$ cat src/rtl/mem_port_arbiter_pkg.sv
// mem_port_arbiter_pkg: shared definitions for the IF/MEM memory port arbiter.
//   - arb_state_e     : arbiter FSM state encoding
//   - ADDR_W_DEF      : default address width
//   - DATA_W_DEF      : default data width
//   - TIMEOUT_POISON  : value returned to a stage whose access timed out
//                       (only used when MEM_ARB_TIMEOUT_EN is defined)
package mem_port_arbiter_pkg;

    typedef enum logic [1:0] {
        ARB_IDLE = 2'd0,
        ARB_DACC = 2'd1,
        ARB_IACC = 2'd2
    } arb_state_e;

    localparam int unsigned ADDR_W_DEF = 32;
    localparam int unsigned DATA_W_DEF = 32;

    localparam logic [31:0] TIMEOUT_POISON = 32'hDEADDEAD;

endpackage

$ cat src/rtl/mem_arb_hold_reg.sv
// mem_arb_hold_reg: result register plus valid flag for one pipeline stage.
// The flag sets when an access completes and clears when the pipeline advances;
// a completion in the same cycle as an advance wins.
// Ports:
//   clk, reset : clock, asynchronous active-high reset
//   set        : access completed for this stage this cycle
//   load       : capture din along with set (low for stores)
//   clr        : pipeline advance, consumes the held result
//   din        : result data
//   dout       : held result
//   vld        : held result is valid
module mem_arb_hold_reg #(
    parameter int unsigned DATA_W = 32
) (
    input  logic              clk,
    input  logic              reset,
    input  logic              set,
    input  logic              load,
    input  logic              clr,
    input  logic [DATA_W-1:0] din,
    output logic [DATA_W-1:0] dout,
    output logic              vld
);

    always_ff @(posedge clk or posedge reset) begin
        if (reset) begin
            dout <= '0;
            vld  <= 1'b0;
        end else if (set) begin
            vld <= 1'b1;
            if (load) begin
                dout <= din;
            end
        end else if (clr) begin
            vld <= 1'b0;
        end
    end

endmodule

$ cat src/rtl/mem_port_arbiter.sv
// mem_port_arbiter: shares a single-port memory between the IF and MEM stages.
// One transaction at a time over a req/ack handshake; results are held until
// pipeAdv. The MEM stage has priority because it holds the older instruction.
// Optional feature macro: MEM_ARB_TIMEOUT_EN (watchdog that poisons and
// releases a stage whose access never acks; sets sticky timeout_err).
// Ports:
//   clk, reset                      : clock, asynchronous active-high reset
//   fetchReq_IF, pc_IF              : fetch request and address
//   instr_IF, stall_IF              : held instruction, IF stall
//   memRead_MEM, memWrite_MEM       : lw / sw in MEM
//   addr_MEM, wdata_MEM             : data address and store data
//   rdata_MEM, stall_MEM            : held load data, MEM stall
//   pipeAdv                         : pipeline advance, consumes held results
//   mem_req/we/addr/wdata           : registered memory request
//   mem_rdata, mem_ack              : memory response
//   timeout_err                     : sticky watchdog error (0 without feature)
module mem_port_arbiter
    import mem_port_arbiter_pkg::*;
#(
    parameter int unsigned ADDR_W      = ADDR_W_DEF,
    parameter int unsigned DATA_W      = DATA_W_DEF,
    parameter int unsigned TIMEOUT_CYC = 255
) (
    input  logic              clk,
    input  logic              reset,
    input  logic              fetchReq_IF,
    input  logic [ADDR_W-1:0] pc_IF,
    output logic [DATA_W-1:0] instr_IF,
    output logic              stall_IF,
    input  logic              memRead_MEM,
    input  logic              memWrite_MEM,
    input  logic [ADDR_W-1:0] addr_MEM,
    input  logic [DATA_W-1:0] wdata_MEM,
    output logic [DATA_W-1:0] rdata_MEM,
    output logic              stall_MEM,
    input  logic              pipeAdv,
    output logic              mem_req,
    output logic              mem_we,
    output logic [ADDR_W-1:0] mem_addr,
    output logic [DATA_W-1:0] mem_wdata,
    input  logic [DATA_W-1:0] mem_rdata,
    input  logic              mem_ack,
    output logic              timeout_err
);

    arb_state_e        state_q, state_d;
    logic              req_d, we_d;
    logic [ADDR_W-1:0] addr_d;
    logic [DATA_W-1:0] wdata_d;

    logic instr_vld, data_vld;
    logic d_pend, i_pend;
    logic in_access, tmo_fire, finish, d_done, i_done;
    logic [DATA_W-1:0] result;

    always_comb begin
        d_pend    = (memRead_MEM | memWrite_MEM) & ~data_vld;
        i_pend    = fetchReq_IF & ~instr_vld;
        stall_MEM = d_pend;
        stall_IF  = i_pend | d_pend;
        in_access = (state_q == ARB_DACC) || (state_q == ARB_IACC);
        finish    = in_access & (mem_ack | tmo_fire);
        d_done    = finish & (state_q == ARB_DACC);
        i_done    = finish & (state_q == ARB_IACC);
        result    = mem_ack ? mem_rdata : DATA_W'(TIMEOUT_POISON);
    end

    // Grant in IDLE or in the completion cycle. The stage being completed is
    // masked out since its vld only becomes visible next cycle.
    always_comb begin
        state_d = state_q;
        req_d   = mem_req;
        we_d    = mem_we;
        addr_d  = mem_addr;
        wdata_d = mem_wdata;
        if ((state_q == ARB_IDLE) || finish) begin
            if (d_pend && !d_done) begin
                state_d = ARB_DACC;
                req_d   = 1'b1;
                we_d    = memWrite_MEM;
                addr_d  = addr_MEM;
                wdata_d = wdata_MEM;
            end else if (i_pend && !i_done) begin
                state_d = ARB_IACC;
                req_d   = 1'b1;
                we_d    = 1'b0;
                addr_d  = pc_IF;
            end else begin
                state_d = ARB_IDLE;
                req_d   = 1'b0;
                we_d    = 1'b0;
            end
        end
    end

    always_ff @(posedge clk or posedge reset) begin
        if (reset) begin
            state_q   <= ARB_IDLE;
            mem_req   <= 1'b0;
            mem_we    <= 1'b0;
            mem_addr  <= '0;
            mem_wdata <= '0;
        end else begin
            state_q   <= state_d;
            mem_req   <= req_d;
            mem_we    <= we_d;
            mem_addr  <= addr_d;
            mem_wdata <= wdata_d;
        end
    end

    // A squashed request still completes but leaves vld clear.
    mem_arb_hold_reg #(
        .DATA_W (DATA_W)
    ) u_data_hold (
        .clk   (clk),
        .reset (reset),
        .set   (d_done & (memRead_MEM | memWrite_MEM)),
        .load  (tmo_fire | ~mem_we),
        .clr   (pipeAdv),
        .din   (result),
        .dout  (rdata_MEM),
        .vld   (data_vld)
    );

    mem_arb_hold_reg #(
        .DATA_W (DATA_W)
    ) u_instr_hold (
        .clk   (clk),
        .reset (reset),
        .set   (i_done & fetchReq_IF),
        .load  (1'b1),
        .clr   (pipeAdv),
        .din   (result),
        .dout  (instr_IF),
        .vld   (instr_vld)
    );

`ifdef MEM_ARB_TIMEOUT_EN
    localparam int unsigned CNT_W = $clog2(TIMEOUT_CYC + 1);
    localparam logic [CNT_W-1:0] CNT_LIMIT = CNT_W'(TIMEOUT_CYC - 1);

    logic [CNT_W-1:0] cnt_q, cnt_d;
    logic             err_q;

    assign tmo_fire    = in_access & ~mem_ack & (cnt_q == CNT_LIMIT);
    assign timeout_err = err_q;

    // Counts cycles spent in the current access; a grant restarts it.
    always_comb begin
        cnt_d = cnt_q + 1'b1;
        if ((state_q == ARB_IDLE) || finish) begin
            cnt_d = '0;
        end
    end

    always_ff @(posedge clk or posedge reset) begin
        if (reset) begin
            cnt_q <= '0;
            err_q <= 1'b0;
        end else begin
            cnt_q <= cnt_d;
            if (tmo_fire) begin
                err_q <= 1'b1;
            end
        end
    end
`else
    assign tmo_fire    = 1'b0;
    assign timeout_err = 1'b0;
`endif

endmodule

$ cat config.mk
export PLATFORM = asap7
export DESIGN_NAME = mem_port_arbiter
export DESIGN_NICKNAME = d
export VERILOG_FILES = /design/src/rtl/mem_port_arbiter_pkg.sv /design/src/rtl/mem_arb_hold_reg.sv /design/src/rtl/mem_port_arbiter.sv
export SDC_FILE = /design/constraint.sdc
export NUM_CORES = 1
export LEC_CHECK = 0
export BUFFER_PORTS_ARGS = -buffer_cell BUFx4_ASAP7_75t_R
export CAP_MARGIN = 10
export CORE_MARGIN = 0.5
export CORE_UTILIZATION = 52
export CORNER = BC
export DETAILED_ROUTE_END_ITERATION = 10
export PLACE_DENSITY = 0.92
export SLEW_MARGIN = 40
export SYNTH_ARGS = -nofsm -noshare
export SYNTH_HDL_FRONTEND = slang
export SYNTH_SLANG_ARGS = --single-unit
export TNS_END_PERCENT = 30
$ cat constraint.sdc
# times in ps, capacitances in fF
create_clock -name clk -period 330 [get_ports clk]
set_input_delay 66 -clock clk [delete_from_list [all_inputs] [get_ports clk]]
set_output_delay 66 -clock clk [all_outputs]
set_load 3 [all_outputs]
==> flow_summary.json, run 1 <==
{
  "relSlewSlack": 0.5094,
  "syn2layout_area_growth_pct": 40.37,
  "initial_core_util": 0.5297,
  "cts_made_buffers": 17,
  "routed_wl_um": 2200,
  "drv_slew": 0,
  "dpl_cell_area_sq_um": 131.1,
  "yosys_register_bits": 134,
  "grt_util_all_layers": 0.1265,
  "reg2reg_setup_slack_ps": 106,
  "core-area_sq_um": 183.7,
  "p_leak_nw": 72.31,
  "setup_viol_count_final": 0,
  "die-area_sq_um": 215.5,
  "ir_worst_vdd_v": 0.008858,
  "routed.top_layer": "M6",
  "synth_top_area_frac": 0.5220,
  "crit_fanout": 6,
  "die_h_um": 14.68,
  "viasPerCell": 6.279,
  "gp_congestion": 0.5627,
  "num-fill-cells": 848,
  "wl_m2_um": 698,
  "dieWidth_um": 14.68,
  "drv_cap": 0,
  "syn_area_per_cell_sq_um": 0.1431,
  "syn_area_sq_um": 97.31,
  "cts-resized-gates": 0,
  "setup_slack_ps": 84.64,
  "antenna_cells": 0,
  "holdWs_ps": 17.22,
  "worst_ep_required_time_ps": 264,
  "num_io_pins": 268,
  "grt_pass1_wl_um": 3434,
  "num-nets-final": 1205,
  "startpoint_type": "flip-flop",
  "yosys-top-cells-area": "DFFASRHQNx1, AND2x2, OA31x2",
  "post-place-ws_ps": 62.01,
  "status": "completed",
  "synth.distinct_cells": 25,
  "synth_most_common_cell": "INVx1",
  "ctsHoldBuffers": 0,
  "routedWlPerCell_um": 1.861,
  "synth.top_cells.by_count": "INVx1, DFFASRHQNx1, AND2x2",
  "grt_max_degree": 55,
  "clk_latency_ps": 61,
  "finalCritPeriodShare": 0.7435,
  "critPathCaptureType": "output port",
  "postCtsSetupBuffers": 0,
  "finalHoldViolations": 0,
  "clockBufferDepth": 2,
  "h-tree-depth": 4,
  "finalClockSkew_ps": 3.259,
  "hpwlAfterDp_um": 1652,
  "setup_tns_ps": 0,
  "clk_pin_slew_ps": 10,
  "rsz0062_at_grt": "no",
  "port_buffers": 266,
  "cts-root-buf": "BUFx4",
  "wl_m4_um": 355,
  "yosysTopAreaCell": "DFFASRHQNx1",
  "min_period_ps": 245.4,
  "fp-row-count": 50,
  "clock-sinks": 134,
  "max_clock_freq_mhz": 4076,
  "drt_iter0_markers": 234,
  "p_per_area_nw_per_um2": 28480,
  "synthCells": 680,
  "drive_above_1_share": 0.4427,
  "cts_tree": "done",
  "drc": 0,
  "min_path_type": "input pin to flip-flop",
  "critical_path_arrival_ps": 179,
  "worst_pin_slew_ps": 157.0,
  "drtAntennaViolNets": 0,
  "async_flop_share": 1.000,
  "synth_ff_type": "DFFASRHQNx1",
  "grt_pass1_vias": 7194,
  "num_vias": 7422,
  "wl_m3_um": 1021,
  "yosysSeqAreaShare": 0.5220,
  "synth-warning-count": 1,
  "stdcell_area_sq_um": 136.6,
  "first_pass_iters": 4,
  "gr-total-overflow": 0,
  "criticalPathCategory": "flip-flop to output port"
}
==> cells in the final DEF, fill, tap and decap left out, drive strengths merged <==
master	instances
OA31	33
AOI21	22
BUF	305
TIELO	1
AND5	1
OAI22	1
INV	164
AND2	97
AO31	1
TIEHI	134
NAND2	36
OA21	34
AO21	77
OAI21	4
AND4	2
AOI22	1
AO32	1
DFFASRHQN	134
OR2	2
AND3	32
==> flip-flops by register name, summed over array words and instances (netlist names) <==
register and flops:
mem_addr 32, mem_wdata 32, u_data_hold.dout 32, u_instr_hold.dout 32, state_q 2, mem_req 1
mem_we 1, u_data_hold.vld 1, u_instr_hold.vld 1
==> per-stage QoR <==
step / power, W / utilization / std cells
after floorplan: 0.002587 / - / 813
after global placement: 0.003185 / 0.7136 / 1151
after detailed placement: 0.003215 / 0.7136 / 1151
after CTS: 0.003898 / 0.7435 / 1182
after global routing: 0.004002 / 0.7435 / 1182
final: 0.003890 / 0.7435 / 1182
==> routing by layer <==
layer / GRT usage / vias to the layer above
M4: 0.04936 / 143
M1: - / 2744
M6: 0 / 0
M7: 0 / -
M5: 0.04880 / 2
M2: 0.2878 / 3872
M3: 0.2416 / 661
==> kinds of logic after synthesis <==
logic type,Yosys count,share of synthesized area
compound gates,174,0.2168
flops,134,0.5220
simple gates,170,0.1534
buf+inv,200,0.1068
other cells,2,0.0008990
==> critical path: stages, from the launching register on <==
cell,delay (ps)
DFFASRHQNx1,48
OAI21x1,19
INVx3,14
OR2x2,17
BUFx4,19
==> area by class of cell <==
| cell class | count | area (sq um) | area share |
|---|---|---|---|
| sequential | 134 | 50.80 | 0.3719 |
| multi-input combinational | 344 | 36.03 | 0.2638 |
| timing repair buffer | 278 | 28.37 | 0.2077 |
| inverter | 160 | 7.071 | 0.05177 |
| tie | 135 | 5.905 | 0.04323 |
| clock buffer | 27 | 5.161 | 0.03779 |
| tap | 100 | 2.916 | 0.02135 |
| clock inverter | 4 | 0.3353 | 0.002455 |
==> path summary, 6_finish.rpt <==
kind                                  start               end  depth (start not counted)
max reg2reg                      state_q[0]     mem_wdata[23]                          5
min                                 pipeAdv   u_data_hold.vld                          2
max in group asynchronous             reset      mem_addr[18]                          3
max                         u_data_hold.vld          stall_IF                          4
min reg2reg                u_instr_hold.vld  u_instr_hold.vld                          1
min in group asynchronous             reset      mem_addr[23]                          2
==> power breakdown <==
| part | switching (W) | total [W] | internal [W] |
|---|---|---|---|
| Sequential | 0.000163 | 0.00122 | 0.00105 |
| Clock | 0.000247 | 0.000685 | 0.000438 |
| Combinational | 0.000946 | 0.00199 | 0.00104 |
| Total | 0.00136 | 0.00389 | 0.00253 |
(Power assumes the default switching activity.)
==> inputs of run 2 (changes only) <==
Clock period 330 ps to 250 ps, I/O delays scaled along.
==> run 2 against run 1 <==
Register-to-register slack lost 70 ps. Setup slack got worse by 76 ps. Wire length is 0.64% lower. Sequential power up 31%. Global-route usage about the same. Largest power group unchanged. Sequential cell count unchanged. Combinational power rose by 33%. Total power is 31% higher.
==> flow_summary.json, run 2 (same netlist as run 1, synthesis figures left out) <==
{
  "grt_max_degree": 42,
  "critPathCaptureType": "output port",
  "min_period_ps": 241.4,
  "viasPerCell": 6.256,
  "crit_chain": "OAI21x1 -> INVx3 -> BUFx6f -> BUFx4",
  "drv_slew": 0,
  "drive_above_1_share": 0.4458,
  "num-nets-final": 1210,
  "finalClockSkew_ps": 4.510,
  "first_pass_iters": 4,
  "dpl_cell_area_sq_um": 131.4,
  "rsz0062_at_grt": "no",
  "critical_path_arrival_ps": 191,
  "grt_pass1_vias": 7188,
  "fp-row-count": 50,
  "num_io_pins": 268,
  "status": "completed",
  "comb_power_share": 0.517,
  "finalHoldViolations": 0,
  "max_clock_freq_mhz": 4142,
  "drt_iter0_markers": 224,
  "cts_tree": "done",
  "min_path_type": "input pin to flip-flop",
  "seqPwrFrac": 0.314,
  "criticalPathCategory": "flip-flop to output port",
  "wl_m4_um": 358,
  "crit_start": "u_data_hold.vld",
  "stdcell_area_sq_um": 137.0,
  "worst_pin_slew_ps": 113.9,
  "clk_pin_slew_ps": 14,
  "drv_cap": 0,
  "setup_tns_ps": 0,
  "power_frac_clock": 0.169,
  "cp_slowest_cell": "DFFASRHQNx1",
  "ir_worst_vdd_v": 0.009959,
  "p_per_area_nw_per_um2": 37260,
  "antenna_cells": 0,
  "relSlewSlack": 0.6441,
  "wl_m3_um": 999,
  "wl_m2_um": 702,
  "initial_core_util": 0.5297,
  "port_buffers": 266,
  "drtAntennaViolNets": 0,
  "routedWlPerCell_um": 1.840,
  "fin_cells": 1188,
  "worstReg2RegStart": "state_q[0]",
  "dieWidth_um": 14.68,
  "clockBufferDepth": 2,
  "core-area_sq_um": 183.7,
  "cp_slowest_stage_delay_ps": 46,
  "num_vias": 7432,
  "p_sw_w": 0.001825,
  "final_util": 0.7458,
  "p_leak_nw": 72.66,
  "grt_util_all_layers": 0.1265,
  "intPower_w": 0.003280,
  "cts-root-buf": "BUFx4",
  "cts_made_buffers": 17,
  "drc": 0,
  "grt_pass1_wl_um": 3448,
  "final_cell_mix": "BUFx4, INVx1, DFFASRHQNx1, TIEHIx1, AND2x2",
  "routed_wl_um": 2186,
  "clk_latency_ps": 61,
  "crit_fanout": 33,
  "num-fill-cells": 814,
  "die_h_um": 14.68,
  "swShare": 0.3576,
  "die-area_sq_um": 215.5,
  "placedCellCount": 1153,
  "clock-sinks": 134,
  "h-tree-depth": 4,
  "gp_congestion": 0.5635,
  "worst_ep_required_time_ps": 200,
  "hold_start": "wdata_MEM[30]",
  "gr-total-overflow": 0,
  "setup_viol_count_final": 0,
  "startpoint_type": "flip-flop",
  "layout_commonest_cell": "BUFx4",
  "hpwlAfterDp_um": 1620,
  "finalCritPeriodShare": 0.9656,
  "power.total_w": 0.005105,
  "syn2layout_area_growth_pct": 40.80
}
-- run 2: cell count changes in the layout (fill, tap and decap cells not counted), sizes merged --
cell,change
BUF,-1
INV,+7
-- run 2: layer usage --
metal	global-route usage	share of wire
M3	0.2342	0.46
M5	0.04551	0.058
M4	0.05625	0.16
M7	0	0
M6	0	0
M2	0.2926	0.32
-- run 2: final timing paths --
path,slack [ps],cells after the start,endpoint
worst max-delay path,9,4,stall_MEM
worst min-delay path,5,2,mem_wdata[30]
worst max register to register,36,4,mem_addr[16]
worst min register to register,39,1,u_instr_hold.vld
max in group asynchronous,160,3,mem_addr[17]
min in group asynchronous,7,2,mem_addr[24]
-- run 2: power groups by stage --
stage	Sequential (W)	Combinational, W	Clock, W
finish	0.00160	0.00264	0.000863
global route	0.00162	0.00274	0.000899
CTS	0.00160	0.00264	0.000869
detailed placement	0.00162	0.00263	0
global placement	0.00161	0.00260	0
floorplan	0.00159	0.00182	0
-- run 2: worst max-delay path: cells and delay by family (launching register included) --
family                 cells  cell delay, ps
buffers and inverters      3              60
AOI/OAI and AO/OA          1              16
DFF                        1              46
-- run 2: area by class of cell --
type,instances,area [sq um],area share
Clock buffer,21,4.243,0.03097
Clock inverter,11,1.021,0.007449
Inverter,160,7.071,0.05161
Multi-Input combinational cell,344,36.03,0.2630
Sequential cell,134,50.80,0.3708
Tap cell,100,2.916,0.02128
Tie cell,135,5.905,0.04310
Timing Repair Buffer,283,29.03,0.2119
-- run 2: per-stage QoR --
step           hold WS [ps]  setup WS [ps]
3_5_place_dp          38.50          34.03
6_report              4.726          8.598
3_3_place_gp          37.99          33.91
4_1_cts               4.950          3.008
5_1_grt               2.471          2.122
2_1_floorplan         36.61          70.71
-- run 2: repair_timing --
action / CTS / global route
gates cloned: 0 / 0
hold buffers: 1 / 0
setup endpoints to repair: 1 / 1
setup buffers: 0 / 2
resized for setup: 2 / 0
endpoints found under the hold margin: 2 / 0
